==> src/rtl/dmem_arbiter.sv <==
`default_nettype none
// ============================================================================
// Module   : dmem_arbiter
// Purpose  : Two-port arbiter for the single-port DataMemory. Port 0 is the
//            CPU datapath and has fixed priority. Port 1 is the aux requester
//            (debug loader / display scanner). A starvation counter forces an
//            aux win after STARVE_LIMIT consecutive losses. Each transaction
//            runs IDLE -> ISSUE -> (WAIT_RD for reads) -> IDLE, and read data
//            is returned with a one-cycle valid pulse.
// Options  : DMEM_ARB_STATS_EN - when defined, builds 16-bit saturating
//            grant/conflict counters. Otherwise cnt_* are tied to zero.
// Revision : 1.0 - initial release
// ============================================================================
module dmem_arbiter #(
    parameter int ADDR_W       = 6,
    parameter int DATA_W       = 8,
    parameter int STARVE_LIMIT = 3
) (
    input  logic              clk,
    input  logic              reset,
    input  logic              req0,
    input  logic              req1,
    input  logic              we0,
    input  logic              we1,
    input  logic [ADDR_W-1:0] addr0,
    input  logic [ADDR_W-1:0] addr1,
    input  logic [DATA_W-1:0] wdata0,
    input  logic [DATA_W-1:0] wdata1,
    output logic              gnt0,
    output logic              gnt1,
    output logic              rvalid0,
    output logic              rvalid1,
    output logic [DATA_W-1:0] rdata0,
    output logic [DATA_W-1:0] rdata1,
    output logic              mem_read,
    output logic              mem_write,
    output logic [ADDR_W-1:0] mem_addr,
    output logic [DATA_W-1:0] mem_data_in,
    input  logic [DATA_W-1:0] mem_data_out,
    output logic [15:0]       cnt_cpu,
    output logic [15:0]       cnt_aux,
    output logic [15:0]       cnt_conflict
);

    localparam logic [1:0] c_ST_IDLE    = 2'd0;
    localparam logic [1:0] c_ST_ISSUE   = 2'd1;
    localparam logic [1:0] c_ST_WAIT_RD = 2'd2;

    localparam logic [3:0] c_STARVE_LIMIT = 4'(STARVE_LIMIT);
    localparam logic [3:0] c_STARVE_MAX   = 4'd15;

    logic [1:0]        r_state;
    logic              r_port;
    logic [3:0]        r_starve;
    logic              r_gnt0;
    logic              r_gnt1;
    logic              r_rvalid0;
    logic              r_rvalid1;
    logic [DATA_W-1:0] r_rdata0;
    logic [DATA_W-1:0] r_rdata1;
    logic              r_mem_read;
    logic              r_mem_write;
    logic [ADDR_W-1:0] r_mem_addr;
    logic [DATA_W-1:0] r_mem_data_in;

    logic              w_any_req;
    logic              w_pick1;
    logic              w_sel_we;

    // Winner selection: aux wins when alone, or when it has starved long enough.
    always_comb begin
        w_any_req = req0 | req1;
        w_pick1   = req1 & (~req0 | (r_starve >= c_STARVE_LIMIT));
        w_sel_we  = w_pick1 ? we1 : we0;
    end

    // Transaction sequencer with registered strobes, grants and read returns.
    always_ff @(posedge clk) begin
        if (reset) begin
            r_state       <= c_ST_IDLE;
            r_port        <= 1'b0;
            r_starve      <= 4'd0;
            r_gnt0        <= 1'b0;
            r_gnt1        <= 1'b0;
            r_rvalid0     <= 1'b0;
            r_rvalid1     <= 1'b0;
            r_rdata0      <= '0;
            r_rdata1      <= '0;
            r_mem_read    <= 1'b0;
            r_mem_write   <= 1'b0;
            r_mem_addr    <= '0;
            r_mem_data_in <= '0;
        end else begin
            r_gnt0      <= 1'b0;
            r_gnt1      <= 1'b0;
            r_rvalid0   <= 1'b0;
            r_rvalid1   <= 1'b0;
            r_mem_read  <= 1'b0;
            r_mem_write <= 1'b0;
            case (r_state)
                c_ST_IDLE: begin
                    if (w_any_req) begin
                        r_port        <= w_pick1;
                        r_mem_addr    <= w_pick1 ? addr1 : addr0;
                        r_mem_data_in <= w_pick1 ? wdata1 : wdata0;
                        r_gnt0        <= ~w_pick1;
                        r_gnt1        <= w_pick1;
                        r_mem_read    <= ~w_sel_we;
                        r_mem_write   <= w_sel_we;
                        r_state       <= c_ST_ISSUE;
                    end
                    // Aux loses only when both request and the CPU is chosen.
                    if (!req1 || w_pick1) begin
                        r_starve <= 4'd0;
                    end else if (r_starve != c_STARVE_MAX) begin
                        r_starve <= r_starve + 4'd1;
                    end
                end
                c_ST_ISSUE: begin
                    // The strobe of this cycle tells whether a read follows.
                    r_state <= r_mem_write ? c_ST_IDLE : c_ST_WAIT_RD;
                end
                c_ST_WAIT_RD: begin
                    if (r_port) begin
                        r_rdata1  <= mem_data_out;
                        r_rvalid1 <= 1'b1;
                    end else begin
                        r_rdata0  <= mem_data_out;
                        r_rvalid0 <= 1'b1;
                    end
                    r_state <= c_ST_IDLE;
                end
                default: begin
                    r_state <= c_ST_IDLE;
                end
            endcase
        end
    end

`ifdef DMEM_ARB_STATS_EN
    logic [15:0] r_cnt_cpu;
    logic [15:0] r_cnt_aux;
    logic [15:0] r_cnt_conflict;

    // Saturating statistics: grants per port and IDLE cycles with contention.
    always_ff @(posedge clk) begin
        if (reset) begin
            r_cnt_cpu      <= 16'd0;
            r_cnt_aux      <= 16'd0;
            r_cnt_conflict <= 16'd0;
        end else begin
            if (r_gnt0 && (r_cnt_cpu != 16'hFFFF)) begin
                r_cnt_cpu <= r_cnt_cpu + 16'd1;
            end
            if (r_gnt1 && (r_cnt_aux != 16'hFFFF)) begin
                r_cnt_aux <= r_cnt_aux + 16'd1;
            end
            if ((r_state == c_ST_IDLE) && req0 && req1 && (r_cnt_conflict != 16'hFFFF)) begin
                r_cnt_conflict <= r_cnt_conflict + 16'd1;
            end
        end
    end

    assign cnt_cpu      = r_cnt_cpu;
    assign cnt_aux      = r_cnt_aux;
    assign cnt_conflict = r_cnt_conflict;
`else
    assign cnt_cpu      = 16'd0;
    assign cnt_aux      = 16'd0;
    assign cnt_conflict = 16'd0;
`endif

    assign gnt0        = r_gnt0;
    assign gnt1        = r_gnt1;
    assign rvalid0     = r_rvalid0;
    assign rvalid1     = r_rvalid1;
    assign rdata0      = r_rdata0;
    assign rdata1      = r_rdata1;
    assign mem_read    = r_mem_read;
    assign mem_write   = r_mem_write;
    assign mem_addr    = r_mem_addr;
    assign mem_data_in = r_mem_data_in;

endmodule
`default_nettype wire

==> config.mk <==
export PLATFORM = ihp-sg13g2
export DESIGN_NAME = dmem_arbiter
export DESIGN_NICKNAME = d
export VERILOG_FILES = /design/src/rtl/dmem_arbiter.sv
export SDC_FILE = /design/constraint.sdc
export NUM_CORES = 1
export LEC_CHECK = 0
export ABC_AREA = 1
export BUFFER_PORTS_ARGS = -buffer_cell sg13g2_buf_2
export CAP_MARGIN = 20
export CORE_UTILIZATION = 49
export CTS_BUF_LIST = sg13g2_buf_2
export CTS_CLUSTER_DIAMETER = 60
export DETAILED_ROUTE_END_ITERATION = 16
export PLACE_DENSITY = 0.84
export SYNTH_ARGS = -nofsm -noshare
export SYNTH_HDL_FRONTEND = slang
export SYNTH_SLANG_ARGS = --single-unit
==> constraint.sdc <==
create_clock -name clk -period 1.4 [get_ports clk]
set_clock_uncertainty 0.2 [all_clocks]
set_input_delay 0.07 -clock clk [delete_from_list [all_inputs] [get_ports clk]]
set_output_delay 0.07 -clock clk [all_outputs]
set_load 0.05 [all_outputs]
==> ihp-sg13g2_excerpts/config.mk <==
# Some lines of ihp-sg13g2/config.mk
# The design's config.mk overrides what is set with ?=.
export DONT_USE_CELLS += \
sg13g2_lgcp_1 \
sg13g2_sighold \
sg13g2_slgcp_1 \
sg13g2_dfrbp_2
export IO_PLACER_V ?= Metal2
export IO_PLACER_H ?= Metal3
export MIN_ROUTING_LAYER    ?= Metal2
export MAX_ROUTING_LAYER    ?= Metal5
==> ihp-sg13g2_excerpts/tech.lef <==
# Some lines of ihp-sg13g2/lef/sg13g2_tech.lef
LAYER Metal2
  TYPE ROUTING ;
  DIRECTION VERTICAL ;
  PITCH 0.48 ;
  WIDTH 0.20 ;
END Metal2
LAYER Metal3
  TYPE ROUTING ;
  DIRECTION HORIZONTAL ;
  PITCH 0.42 ;
  WIDTH 0.20 ;
END Metal3
LAYER Metal4
  TYPE ROUTING ;
  DIRECTION VERTICAL ;
  PITCH 0.48 ;
  WIDTH 0.20 ;
END Metal4
LAYER Metal5
  TYPE ROUTING ;
  DIRECTION HORIZONTAL ;
  PITCH 0.42 ;
  WIDTH 0.20 ;
END Metal5
# Some lines of ihp-sg13g2/lef/sg13g2_stdcell.lef
SITE CoreSite
  CLASS CORE ;
  SIZE 0.48 BY 3.78 ;
END CoreSite
==> ihp-sg13g2_excerpts/setRC.tcl <==
# Some lines of ihp-sg13g2/setRC.tcl
# kohm/um and pF/um, for estimates until the routed wires are extracted.
set_layer_rc -layer Metal2 -resistance 2.53519E-03 -capacitance 1.69121E-04
set_layer_rc -layer Metal3 -resistance 1.54329E-03 -capacitance 1.82832E-04
set_layer_rc -layer Metal4 -resistance 6.31424E-04 -capacitance 1.66454E-04
set_layer_rc -layer Metal5 -resistance 6.84051E-04 -capacitance 8.57431E-05
set_wire_rc -signal -resistance 2.07259E-03 -capacitance 1.73072E-04
set_wire_rc -clock -resistance 2.48603E-03 -capacitance 1.44812E-04
==> ihp-sg13g2_excerpts/cells.lib <==
/* Excerpt of the cell library that the flow read, with its values unchanged. It holds, for a
   selection of cell families, the type with the most total area after synthesis of the first run.
   Some cells of the worst setup path after synthesis of the first run are included. Delay tables
   are given for some arcs of that path. Further tables are examples, with their first few index
   points only. Other cells, attributes and tables are omitted. */
/* ihp-sg13g2/lib/sg13g2_stdcell_typ_1p20V_25C.lib */
library (sg13g2_stdcell_typ_1p20V_25C) {
  delay_model : table_lookup;
  capacitive_load_unit (1,pf);
  leakage_power_unit : "1pW";
  time_unit : "1ns";
  voltage_unit : "1V";
  nom_temperature : 25;
  nom_voltage : 1.2;
  operating_conditions (sg13g2_stdcell_typ_1p20V_25C) {
    process : 1;
    temperature : 25;
    voltage : 1.2;
  }
  power_lut_template (POWER_7x7ds1) {
    variable_1 : input_transition_time;
    variable_2 : total_output_net_capacitance;
  }
  lu_table_template (TIMING_DELAY_7x7ds1) {
    variable_1 : input_net_transition;
    variable_2 : total_output_net_capacitance;
  }
  power_lut_template (passive_POWER_7x1ds1) {
    variable_1 : input_transition_time;
  }
  cell (sg13g2_a21oi_1) {
    area : 9.072;
    cell_leakage_power : 114.477;
    pin (Y) {
      direction : "output";
      function : "!((A1*A2)+B1)";
      max_capacitance : 0.3;
    }
    pin (A1) {
      direction : "input";
      capacitance : 0.00301392;
    }
    pin (A2) {
      direction : "input";
      capacitance : 0.00304949;
    }
    pin (B1) {
      direction : "input";
      capacitance : 0.00287829;
    }
  }
  cell (sg13g2_buf_1) {
    area : 7.2576;
    cell_leakage_power : 110.317;
    pin (X) {
      direction : "output";
      function : "A";
      max_capacitance : 0.3;
      internal_power () {
        related_pin : "A";
        rise_power (POWER_7x7ds1) {
          index_1 ("0.0186, 0.0966, 0.174");
          index_2 ("0.001, 0.0234, 0.039");
          values ( \
            "0.00571442, 0.00612442, 0.00611389", \
            "0.00544305, 0.00577911, 0.00585591", \
            "0.00548104, 0.00572757, 0.00573619" \
          );
        }
      }
    }
    pin (A) {
      direction : "input";
      capacitance : 0.00226339;
    }
  }
  cell (sg13g2_buf_8) {
    area : 23.5872;
    pin (X) {
      direction : "output";
      function : "A";
      max_capacitance : 2.4;
      timing () {
        related_pin : "A";
        timing_sense : positive_unate;
        timing_type : combinational;
        cell_fall (TIMING_DELAY_7x7ds1) {
          index_1 ("0.0186, 0.0966, 0.174, 0.3294, 0.6408, 1.263, 2.5074");
          index_2 ("0.001, 0.1872, 0.312, 0.5184, 0.864, 1.44, 2.4");
          values ( \
            "0.0630408, 0.128584, 0.164302, 0.222447, 0.319423, 0.480942, 0.749679", \
            "0.100198, 0.166951, 0.202729, 0.260967, 0.357986, 0.519298, 0.787991", \
            "0.124937, 0.193854, 0.229647, 0.287936, 0.384826, 0.546217, 0.814808", \
            "0.160674, 0.234479, 0.270332, 0.328381, 0.425315, 0.58644, 0.855168", \
            "0.209615, 0.292884, 0.329405, 0.386781, 0.483137, 0.643491, 0.912004", \
            "0.270826, 0.368124, 0.405768, 0.465241, 0.5607, 0.720198, 0.98756", \
            "0.347584, 0.465706, 0.509064, 0.569767, 0.666411, 0.82741, 1.09411" \
          );
        }
      }
    }
    pin (A) {
      direction : "input";
      capacitance : 0.00856578;
    }
  }
  cell (sg13g2_dfrbpq_1) {
    area : 48.9888;
    cell_leakage_power : 510.516;
    pin (Q) {
      direction : "output";
      function : "IQ";
      max_capacitance : 0.3;
      timing () {
        related_pin : "CLK";
        timing_sense : non_unate;
        timing_type : rising_edge;
        cell_fall (TIMING_DELAY_7x7ds1) {
          index_1 ("0.0186, 0.0966, 0.174, 0.3294, 0.6408, 1.263, 2.5074");
          index_2 ("0.001, 0.0234, 0.039, 0.0648, 0.108, 0.18, 0.3");
          values ( \
            "0.154285, 0.209118, 0.243731, 0.300859, 0.396453, 0.555453, 0.820278", \
            "0.191894, 0.246853, 0.281603, 0.338701, 0.434144, 0.593605, 0.857955", \
            "0.217177, 0.272107, 0.306819, 0.363899, 0.459339, 0.618299, 0.883161", \
            "0.253708, 0.308658, 0.343414, 0.400468, 0.495945, 0.654813, 0.919667", \
            "0.304544, 0.359502, 0.394272, 0.451322, 0.546755, 0.705678, 0.97054", \
            "0.373717, 0.428682, 0.463415, 0.520528, 0.615938, 0.774976, 1.03977", \
            "0.460282, 0.51517, 0.549932, 0.607023, 0.702482, 0.861511, 1.12629" \
          );
        }
      }
    }
    pin (CLK) {
      direction : "input";
      capacitance : 0.00276968;
      internal_power () {
        rise_power (passive_POWER_7x1ds1) {
          index_1 ("0.0186, 0.0966");
          values ( \
            "0.0110468, 0.0106605" \
          );
        }
      }
    }
    pin (D) {
      direction : "input";
      capacitance : 0.00141962;
    }
    pin (RESET_B) {
      direction : "input";
      capacitance : 0.00508666;
    }
    ff (IQ,IQN) {
      clear : "RESET_B'";
      clocked_on : "CLK";
      next_state : "D";
    }
  }
  cell (sg13g2_inv_1) {
    area : 5.4432;
    cell_leakage_power : 63.0032;
    pin (Y) {
      direction : "output";
      function : "!(A)";
      max_capacitance : 0.3;
    }
    pin (A) {
      direction : "input";
      capacitance : 0.00286745;
    }
  }
  cell (sg13g2_nor2_2) {
    area : 10.8864;
    pin (Y) {
      direction : "output";
      function : "!(A+B)";
      max_capacitance : 0.3;
      timing () {
        related_pin : "A";
        timing_sense : negative_unate;
        timing_type : combinational;
        cell_rise (TIMING_DELAY_7x7ds1) {
          index_1 ("0.0186, 0.0966, 0.174, 0.3294, 0.6408, 1.263, 2.5074");
          index_2 ("0.001, 0.0234, 0.039, 0.0648, 0.108, 0.18, 0.3");
          values ( \
            "0.0393946, 0.106203, 0.15156, 0.226241, 0.351065, 0.55913, 0.905332", \
            "0.0627281, 0.136898, 0.183051, 0.258155, 0.383367, 0.591488, 0.938075", \
            "0.0745904, 0.16073, 0.209575, 0.286174, 0.411712, 0.620061, 0.966714", \
            "0.0886413, 0.198483, 0.254663, 0.338018, 0.468399, 0.678387, 1.02547", \
            "0.103554, 0.253653, 0.325128, 0.424193, 0.570256, 0.792368, 1.14477", \
            "0.12346, 0.326083, 0.422011, 0.551189, 0.728166, 0.984079, 1.36435", \
            "0.151259, 0.4223, 0.551574, 0.725507, 0.961217, 1.27751, 1.72753" \
          );
        }
      }
    }
    pin (A) {
      direction : "input";
      capacitance : 0.00580332;
    }
    pin (B) {
      direction : "input";
      capacitance : 0.00560432;
    }
  }
}
The excerpt's cells in the synthesized netlist of the first run
- instances and area (cell ; count ; area (µm²)):
    dfrbpq_1 ; 41 ; 2008.5
    buf_1 ; 50 ; 362.9
    a21oi_1 ; 32 ; 290.3
    inv_1 ; 34 ; 185.1
    buf_8 ; 4 ; 94.3
    nor2_2 ; 1 ; 10.9
    types not in the excerpt (19) ; 121 ; 1195.7
    total ; 283 ; 4147.7

Slew, load and delay along the worst setup path after synthesis of the first run
No wires, ideal clock.
- kind: register -> register
- clock arrival at the launching flip-flop: 0.0000 ns
- arcs (cell ; timing arc ; transitions ; slew at the input (ns) ; fanout ; load (pF) ; arc delay (ns)):
    dfrbpq_1 ; CLK->Q ; rise->fall ; 0.0000 ; 4 ; 0.0175 ; 0.1857
    nor2_2 ; A->Y ; fall->rise ; 0.0618 ; 4 ; 0.0147 ; 0.0957
    o21ai_1 ; B1->Y ; rise->fall ; 0.0823 ; 1 ; 0.0036 ; 0.0600
    buf_4 ; A->X ; fall->fall ; 0.0447 ; 7 ; 0.0457 ; 0.1061
    buf_8 ; A->X ; fall->fall ; 0.0495 ; 10 ; 0.0302 ; 0.0881
    a21oi_1 ; A1->Y ; fall->rise ; 0.0278 ; 1 ; 0.0027 ; 0.0602
    nor2b_2 ; B_N->Y ; rise->rise ; 0.0625 ; 1 ; 0.0014 ; 0.1012
- data arrival time: 0.6970 ns
- required time: 1.0824 ns
- slack: 0.3854 ns

==> key figures, run 1 <==
Floorplanning
  • Die area: 16,100 um2
  • Num ports: 126
  • Die H: 127 um
  • Tap Count: 0
  • Die Width: 127 um
  • Initial Utilization: 0.520
  • Row Count: 23
  • Core area: 7970 um2

Finish
  • Fraction of layout cells with a size suffix above 1: 0.259
  • Synth-to-layout area growth: 41.2%
  • Fillcell total: 367
  • # diodes: 0
  • Nets: 500
  • Fin util: 0.735

Global route
  • First-pass GRT wire length: 15,000 um
  • Number of global-route vias before repair: 2,223
  • Largest net degree at the start of global routing: 9
  • Initial antenna violation count: 0
  • Grt total ovfl: 0
  • All-Layer GR Usage: 0.0858

Yosys
  • Sequential share of the synthesized area: 0.484
  • Syn Inst Count: 283
  • Cell area after synthesis: 4150 um2
  • Distinct cells, synth: 25
  • Mux contribution to synthesized area: 0
  • Simple-Gate Fraction of Synth Area: 0.208
  • Xor/xnor cell area share of the yosys netlist: 0.00350
  • Combinational family with the most area after synthesis: simple AND/OR/NAND/NOR gates
  • Syn. warnings: 1
  • Compound-Gate Fraction of Synth Area: 0.112
  • Average cell area after synthesis: 14.7 um2
  • Yosys reg bits: 41

Routing
  • Vias/cell: 4.53
  • DR vias: 2,096
  • Drt initial violations: 145
  • DRC: 0
  • Antenna-violating nets left: 0
  • Pre-Repair DR Iteration Count: 4
  • WL final: 10,000 um
  • WL/cell: 21.7 um

Clock network
  • Post-CTS Setup Bufs: 0
  • Num Clock Sinks: 41
  • Root buffer cell: buf_2
  • # H-tree levels: 3
  • Clock-pin slew on the worst setup and hold paths: 0.07 ns
  • Worst skew pair latency: 0.26 ns
  • CTS tree: done
  • CTS Buf Count: 9
  • Clk buf depth: 2

Placed design
  • DP HPWL: 7290 um
  • Gpl congestion: 0.554
  • Port Buf Inserts: 77

Setup path
  • Critical Path Start: req1
  • Setup CP Type: in2reg
  • Critical path required time: 1.36 ns
  • R2r endpoint: mem_addr[1]
  • Reg2reg start: r_state[0]
  • R2R depth: 5
  • CP Data Arrival Time: 1.29 ns
  • Critical Path End: mem_addr[1]
  • Worst Setup End Kind: flip-flop
  • Crit path max fanout: 7
  • Worst setup SP type: input port
  • Reg2reg setup slack: 0.10 ns

Run
  • Max cap viols: 0

Outcome
  • Outcome: finished, final reports clean

STA
  • Worst slew pin tran: 0.356 ns
  • Setup tns final: 0 ns
  • Worst Hold Slack: 0.0537 ns
  • Tcrit/Tclk final: 0.952
  • Crit path time final: 1.33 ns
  • Max Slew Vio Count: 0
  • Unrepaired setup endpoints after global routing: no
  • Slew headroom: 0.858
  • Setup violators final: 0
  • Highest Clock Rate: 0.750 GHz
  • Pins over their fanout limit: 0
  • Final hold vios: 0

Pwr
  • Leak: 172 nW
  • Worst VDD drop: 2850 uV
  • PD cells: 469 nW/um2
  • Post-route total power: 2.75 mW

Worst hold path
  • Hold Crit Class: reg2reg
[worst min path at each step]
stage                                from  cells after the start  slack (ns)         end
after global routing                 req0                      5        0.08    mem_read
after detailed placement        mem_write                      1        0.05  r_state[1]
after floorplan           mem_data_out[6]                      2       -0.03   rdata1[6]
final                           mem_write                      1        0.05  r_state[1]
after CTS                       mem_write                      1        0.06  r_state[1]
after global placement    mem_data_out[5]                      3        0.04   rdata1[5]
[critical path, stage by stage]
cell,delay [ns]
dlygate4sd3_1,0.36
buf_2,0.12
o21ai_1,0.31
buf_1,0.23
a21oi_1,0.11
nor2b_2,0.10
[flip-flops by register name, summed over array words and instances (netlist names)]
name and flops:
gnt0 1, gnt1 1, mem_addr 6, mem_data_in 8, mem_read 1, mem_write 1
r_port 1, r_starve 2, r_state 2, rdata0 8, rdata1 8, rvalid0 1
rvalid1 1
[cell type report]
| class | count | area (um2) | share of cell area |
|---|---|---|---|
| sequential | 41 | 2010 | 0.343 |
| clock inverter | 7 | 38.1 | 0.00651 |
| timing repair buffer | 138 | 1530 | 0.261 |
| tie | 89 | 646 | 0.110 |
| multi-input combinational | 142 | 1340 | 0.229 |
| clock buffer | 9 | 81.6 | 0.0139 |
| inverter | 37 | 218 | 0.0372 |
[power by group]
| part | internal (mW) | total (mW) | switching [mW] |
|---|---|---|---|
| logic | 0.221 | 0.641 | 0.420 |
| clock network | 0.142 | 0.412 | 0.269 |
| registers | 1.67 | 1.69 | 0.0267 |
[cells in the final DEF, fill, tap and decap left out, drive strengths merged, types with 2 or more instances in the layout]
master | netlist | layout
nor2b | 29 | 29
nor4 | 2 | 2
buf | 61 | 105
tielo | 1 | 48
o21ai | 19 | 19
a21oi | 32 | 32
nand3 | 16 | 16
dlygate4sd3 | 0 | 42
nor2 | 6 | 6
tiehi | 1 | 41
nand2 | 34 | 34
dfrbpq | 41 | 41
inv | 37 | 44
[repair_timing]
| action | in CTS | in global routing |
|---|---|---|
| resized for setup | 0 | 0 |
| endpoints found under the hold margin | 41 | 0 |
| hold buffers | 42 | 0 |
[cell families (layout without fill, tap and decap cells)]
kind of cell,Yosys count,count (layout)
flip-flops,41,41
other,2,89
AO/OA/AOI/OAI,51,51
buffers and inverters,98,191
AND/OR/NAND/NOR,90,90
XOR/XNOR,1,1
[cells in the mapped netlist, drive strengths merged]
cell type,count,area [um2]
nor2b,29,307
buf,61,568
o21ai,19,172
dfrbpq,41,2010
nand2,34,298
a21oi,32,290
inv,37,218
nor2,6,47.2
nor4,2,21.8
tielo,1,7.26
nand3,16,145
xnor2,1,14.5
nand2b,1,14.5
nand3b,1,12.7
nor3,1,16.3
tiehi,1,7.26
[metrics by stage]
stage | std cells | setup WS, ns | area [um2]
2_1_floorplan | 370 | 0.385 | 4780
3_3_place_gp | 405 | 0.185 | 5050
3_5_place_dp | 405 | 0.159 | 5050
4_1_cts | 463 | 0.0858 | 5860
5_1_grt | 463 | 0.0138 | 5860
6_report | 463 | 0.0667 | 5860
[layer usage]
layer	track usage	vias to the layer above	wire [um]
Metal1	-	1135	-
Metal2	0.236	903	5950
Metal3	0.122	56	3890
Metal4	0	2	204
Metal5	0	-	2
No activity file was read; power rests on OpenSTA's default activity.
==> run 2: changes to the inputs <==
CORE_UTILIZATION = 44   (was 49)
PLACE_DENSITY = 0.79   (was 0.84)
clock period = 1.2 ns   (was 1.4 ns; I/O delays follow)
==> run 2 against run 1 <==
Compared with the run above:
- via count increased by 2.1%
- sequential share of layout area decreased by 0.59 points
- routed wire length increased by 3.0%
- sequential cell count unchanged
- critical path depth increased by 3
- final area increased by 2.0%
- power increased by 18%
- global-route usage decreased by 0.42 points
- cell count increased by 1.3%
- count of clock-buffer cells in the layout unchanged
- worst setup slack got worse by 0.030 ns
- clock power increased by 16%
- largest power group unchanged
==> key figures, run 2 (synthesized netlist as in run 1, its figures left out) <==
Global route
  • All-Layer GR Usage: 0.0817 (-0.00417)
  • Grt total ovfl: 0 (unchanged)
  • Routing usage on Metal2: 0.230 (-0.00597)
  • Number of global-route vias before repair: 2,176 (-2.1%)
  • Largest net degree at the start of global routing: 9 (unchanged)
  • Top Usage Layer GRT: Metal2
  • First-pass GRT wire length: 15,500 um (+3.2%)
  • Metal3 Usage GRT: 0.110 (-0.0117)
  • Metal4 Usage GRT: 0.00325 (+0.00325)
  • Initial antenna violation count: 0 (unchanged)

Setup path
  • Largest stage delay, worst path: 0.37 ns (about the same)
  • Setup CP Type: in2reg
  • CP Data Arrival Time: 1.08 ns (-0.21 ns)
  • Worst-path cell with the longest stage delay: dlygate4sd3_1
  • Crit-path cells: dlygate4sd3_1 > buf_2 > o21ai_1 > buf_8 > inv_8 > buf_8 > nand2_2 > nor2b_1 > nor2b_1
  • Crit path max fanout: 8 (+1)
  • Delay-heaviest family, CP: buffers and inverters
  • Buffers and inverters on the worst path: 5 (+2)
  • Critical path required time: 1.12 ns (-0.24 ns)
  • Worst Setup End Kind: flip-flop
  • Worst setup SP type: input port

Floorplanning
  • Die area: 17,400 um2 (+8.2%)
  • Tap Count: 0 (unchanged)
  • Die Width: 132 um (+4.0%)
  • Num ports: 126 (unchanged)
  • Row Count: 25 (+8.7%)
  • Core area: 9120 um2 (+14%)
  • Die H: 132 um (+4.0%)
  • Initial Utilization: 0.455 (-0.0654)

Finish
  • Synth-to-layout area growth: 44.1%
  • # diodes: 0 (unchanged)
  • Fillcell total: 464 (+26%)
  • Nets: 506 (+1.2%)
  • Area of the multi-input gates: 1340 um2 (unchanged)
  • Most common cell after layout, fill and taps aside: buf_2
  • Fraction of layout cells with a size suffix above 1: 0.277 (+0.0180)
  • FF+latch area: 2010 um2 (+0.27%)
  • Commonest cells after routing, fill and taps aside: 88 x buf_2, 48 x tielo, 41 x inv_1, 41 x tiehi, 41 x dlygate4sd3_1

Clock network
  • CTS Buf Count: 9 (unchanged)
  • Clk buf depth: 2 (unchanged)
  • # H-tree levels: 3 (unchanged)
  • Root buffer cell: buf_2
  • Clock-pin slew on the worst setup and hold paths: 0.07 ns (about the same)
  • Num Clock Sinks: 41 (unchanged)
  • Worst skew pair latency: 0.26 ns (about the same)
  • CTS tree: done

STA
  • Pins over their fanout limit: 0 (unchanged)
  • Highest Clock Rate: 0.860 GHz
  • Worst slew pin tran: 0.179 ns (-0.177 ns)
  • Tcrit/Tclk final: 0.969
  • Final hold vios: 0 (unchanged)
  • Setup violators final: 0 (unchanged)
  • Slew headroom: 0.929 (+0.0705)
  • Setup tns final: 0 ns (unchanged)
  • Final worst setup slack: 0.0372 ns (-0.0296 ns)
  • Crit path time final: 1.16 ns
  • Max Slew Vio Count: 0 (unchanged)
  • Unrepaired setup endpoints after global routing: no

Pwr
  • Worst VDD drop: 6070 uV (+110%)
  • PD cells: 543 nW/um2 (+16%)
  • Leak: 235 nW (+37%)

Routing
  • Vias/cell: 4.56 (+0.79%)
  • DR vias: 2,140 (+2.1%)
  • Drt initial violations: 131 (-9.7%)
  • Pre-Repair DR Iteration Count: 4 (unchanged)
  • Antenna-violating nets left: 0 (unchanged)
  • DRC: 0 (unchanged)
  • WL final: 10,300 um (+3.0%)
  • WL/cell: 22.1 um (+1.7%)

Worst hold path
  • Hold Crit Class: reg2reg

Placed design
  • Gpl congestion: 0.546 (-1.5%)
  • DP HPWL: 7460 um (+2.3%)
  • Port Buf Inserts: 77 (unchanged)
  • DP Worst Slack: 0.0117 ns (-0.147 ns)

Run
  • Max cap viols: 0 (unchanged)

Outcome
  • Outcome: finished, final reports clean
==> run 2: final timing paths <==
path              startpoint              to  slack [ns]  depth (start not counted)
setup reg to reg  r_state[1]  mem_data_in[2]        0.05                          8
hold reg to reg    mem_write      r_state[1]        0.07                          1
setup / recovery        req0  mem_data_in[1]        0.04                          9
hold / removal     mem_write      r_state[1]        0.07                          1
==> run 2: routing by layer <==
layer / routed length [um] / vias up
Metal2: 6050 / 941
Metal4: 313 / 2
Metal1: - / 1139
Metal3: 3980 / 58
Metal5: 1 / -
==> run 2: through the flow <==
stage / std cells / utilization / area [um2] / hold slack (ns) / power [mW]
2_1_floorplan: 370 / - / 4780 / -0.0410 / 2.56
3_3_place_gp: 409 / 0.563 / 5130 / 0.0333 / 2.67
3_5_place_dp: 409 / 0.563 / 5130 / 0.0382 / 2.68
4_1_cts: 467 / 0.652 / 5940 / 0.0735 / 3.23
5_1_grt: 469 / 0.655 / 5970 / 0.101 / 3.37
6_report: 469 / 0.655 / 5970 / 0.0717 / 3.24
==> run 2: worst reg2reg max path: cells and delay by family (launching register included) <==
| kind | cells | stage delay, ns |
|---|---|---|
| AND/OR/NAND/NOR | 4 | 0.27 |
| buffers and inverters | 3 | 0.23 |
| flip-flops | 1 | 0.22 |
| AO/OA/AOI/OAI | 1 | 0.11 |
==> run 2: report_power, final <==
part | internal, mW | switching [mW]
Sequential | 1.95 | 0.0330
Combinational | 0.285 | 0.501
Clock | 0.166 | 0.312
Total | 2.40 | 0.846
==> run 2: cell type report <==
cell class,count,area share
Clock buffer,9,0.0137
Clock inverter,7,0.00638
Multi-Input combinational cell,142,0.224
Timing Repair Buffer,144,0.274
Tie cell,89,0.108
Inverter,37,0.0364
Sequential cell,41,0.337
==> run 2: repair_timing <==
action | 4_1_cts | 5_1_grt
setup buffers | 1 | 2
endpoints found under the setup margin | 1 | 9
hold endpoints to repair | 41 | 0
gates resized for setup | 0 | 7
hold buffers | 41 | 0
==> run 3: changes to the inputs <==
CORE_UTILIZATION = 35   (was 44)
PLACE_DENSITY = 0.65   (was 0.79)
==> run 3 against run 2 <==
Compared with the run above:
- final area decreased by 1.1%
- utilization decreased by 14 points
- worst hold slack improved by 0.022 ns
- cell count decreased by 0.85%
- power decreased by 0.78%
- routed wire length decreased by 6.0%
- register-to-register slack improved by 0.03 ns
- first-iteration DRC count decreased by 38%
- fmax decreased by 1.2%
- count of clock-buffer cells in the layout unchanged
- die area increased by 19%
- critical endpoint is now mem_data_in[7]
- largest power group unchanged
- highest routed layer is now Metal4
==> key figures, run 3 (synthesized netlist as in run 1, its figures left out) <==
Outcome
  • Outcome: finished, final reports clean

Floorplanning
  • Row Count: 28 (+12%)
  • Core area: 11,500 um2 (+26%)
  • Num ports: 126 (unchanged)
  • Initial Utilization: 0.361 (-0.0937)
  • Die H: 144 um (+8.9%)
  • Die Width: 144 um (+8.9%)
  • Die area: 20,700 um2 (+19%)
  • Tap Count: 0 (unchanged)

Pwr
  • Worst VDD drop: 10,500 uV (+73%)
  • PD cells: 545 nW/um2 (+0.32%)
  • Leak: 380 nW (+62%)

STA
  • Pins over their fanout limit: 0 (unchanged)
  • Setup tns final: 0 ns (unchanged)
  • Worst slew pin tran: 0.188 ns (+0.00930 ns)
  • Max Slew Vio Count: 0 (unchanged)
  • Unrepaired setup endpoints after global routing: no
  • Highest Clock Rate: 0.850 GHz (-1.2%)
  • Final hold vios: 0 (unchanged)
  • Tcrit/Tclk final: 0.981 (+0.0118)
  • Crit path time final: 1.18 ns (+0.0142 ns)
  • Setup violators final: 0 (unchanged)
  • Worst Hold Slack: 0.0939 ns (+0.0221 ns)
  • Final worst setup slack: 0.0230 ns (-0.0142 ns)
  • Slew headroom: 0.925 (-0.00371)

Setup path
  • Crit path max fanout: 8 (unchanged)
  • CP Data Arrival Time: 1.11 ns (+0.03 ns)
  • Critical Path Start: req1
  • R2R depth: 8 (unchanged)
  • Reg2reg start: r_state[0]
  • Setup CP Type: in2reg
  • Worst Setup End Kind: flip-flop
  • Reg2reg setup slack: 0.08 ns (+0.03 ns)
  • Critical path required time: 1.14 ns (+0.02 ns)
  • R2r endpoint: mem_addr[3]
  • Worst setup SP type: input port

Placed design
  • Gpl congestion: 0.550 (+0.66%)
  • Port Buf Inserts: 77 (unchanged)
  • DP HPWL: 7400 um (-0.72%)
  • DP Worst Slack: 0.0722 ns (+0.0605 ns)

Worst hold path
  • Min-delay src: rdata0[5]
  • Hold depth: 2 (+1)
  • Hold Crit Class: reg2reg
  • Hold Path Sink: rdata0[5]

Routing
  • Vias/cell: 4.41 (-3.3%)
  • WL/cell: 20.9 um (-5.2%)
  • Pre-Repair DR Iteration Count: 4 (unchanged)
  • DR vias: 2,051 (-4.2%)
  • DRC: 0 (unchanged)
  • Drt initial violations: 81 (-38%)
  • Antenna-violating nets left: 0 (unchanged)
  • WL final: 9730 um (-6.0%)

Clock network
  • CTS tree: done
  • CTS Buf Count: 9 (unchanged)
  • Clk buf depth: 2 (unchanged)
  • Root buffer cell: buf_2
  • Worst skew pair latency: 0.26 ns (about the same)
  • Num Clock Sinks: 41 (unchanged)
  • Clock-pin slew on the worst setup and hold paths: 0.07 ns (about the same)
  • Post-CTS Setup Bufs: 0 (-1)
  • # H-tree levels: 3 (unchanged)

Finish
  • Nets: 502 (-0.79%)
  • Commonest cells after routing, fill and taps aside: 91 x buf_2, 48 x tielo, 41 x inv_1, 41 x tiehi, 41 x dlygate4sd3_1
  • Most common cell after layout, fill and taps aside: buf_2
  • Synth-to-layout area growth: 42.5%
  • Fillcell total: 686 (+48%)
  • Fraction of layout cells with a size suffix above 1: 0.273 (-0.00407)
  • # diodes: 0 (unchanged)

Global route
  • Grt total ovfl: 0 (unchanged)
  • All-Layer GR Usage: 0.0625 (-0.0192)
  • Initial antenna violation count: 0 (unchanged)
  • Number of global-route vias before repair: 2,180 (+0.18%)
  • Largest net degree at the start of global routing: 9 (unchanged)
  • First-pass GRT wire length: 14,200 um (-8.2%)

Run
  • Max cap viols: 0 (unchanged)
run 3: cell count changes in the layout (fill, tap and decap cells not counted), sizes merged:
cell  change
buf       -4
run 3: per-stage QoR:
stage	util	total power [mW]	std cells	instance area, um2
4_1_cts	0.513	3.23	465	5890
3_5_place_dp	0.445	2.68	408	5110
6_report	0.515	3.22	465	5910
2_1_floorplan	-	2.56	370	4780
3_3_place_gp	0.445	2.67	408	5110
5_1_grt	0.515	3.36	465	5910
run 3: where the power goes:
| part | internal (mW) | switching (mW) | total (mW) |
|---|---|---|---|
| sequential | 1.95 | 0.0315 | 1.98 |
| combinational | 0.274 | 0.485 | 0.759 |
| clock | 0.166 | 0.317 | 0.483 |
run 3: worst max-delay path, stage by stage:
cell           delay [ns]
dlygate4sd3_1        0.37
buf_2                0.12
o21ai_1              0.18
buf_8                0.14
inv_8                0.04
buf_8                0.08
nand2_1              0.04
nor2b_1              0.03
nor2b_1              0.05
run 3: worst max path at each step:
stage,end,slack (ns),depth (start not counted)
final,mem_data_in[7],0.02,9
after detailed placement,rdata1[0],0.07,5
after floorplan,mem_addr[0],0.19,6
after CTS,rdata1[0],0.04,5
after global routing,mem_addr[4],0.004,7
after global placement,mem_addr[5],0.1,7
run 3: repair_timing:
| action | CTS | global route |
|---|---|---|
| endpoints found under the hold margin | 41 | 0 |
| setup endpoints to repair | 0 | 13 |
| hold buffers | 41 | 0 |
| gates resized for setup | 0 | 6 |
run 3: final cells by class:
cell class,instances,area (um2),share of cell area
Clock inverter,7,38.1,0.00645
Clock buffer,9,81.6,0.0138
Timing Repair Buffer,140,1580,0.267
Inverter,37,218,0.0368
Tie cell,89,646,0.109
Sequential cell,41,2010,0.340
Multi-Input combinational cell,142,1340,0.227
run 3: routing by layer:
| metal | vias to the layer above | GRT usage | routed length, um |
|---|---|---|---|
| Metal1 | 1136 | - | - |
| Metal2 | 876 | 0.159 | 5470 |
| Metal3 | 39 | 0.0963 | 4070 |
| Metal4 | 0 | 0.00158 | 186 |
| Metal5 | - | 0 | 0 |
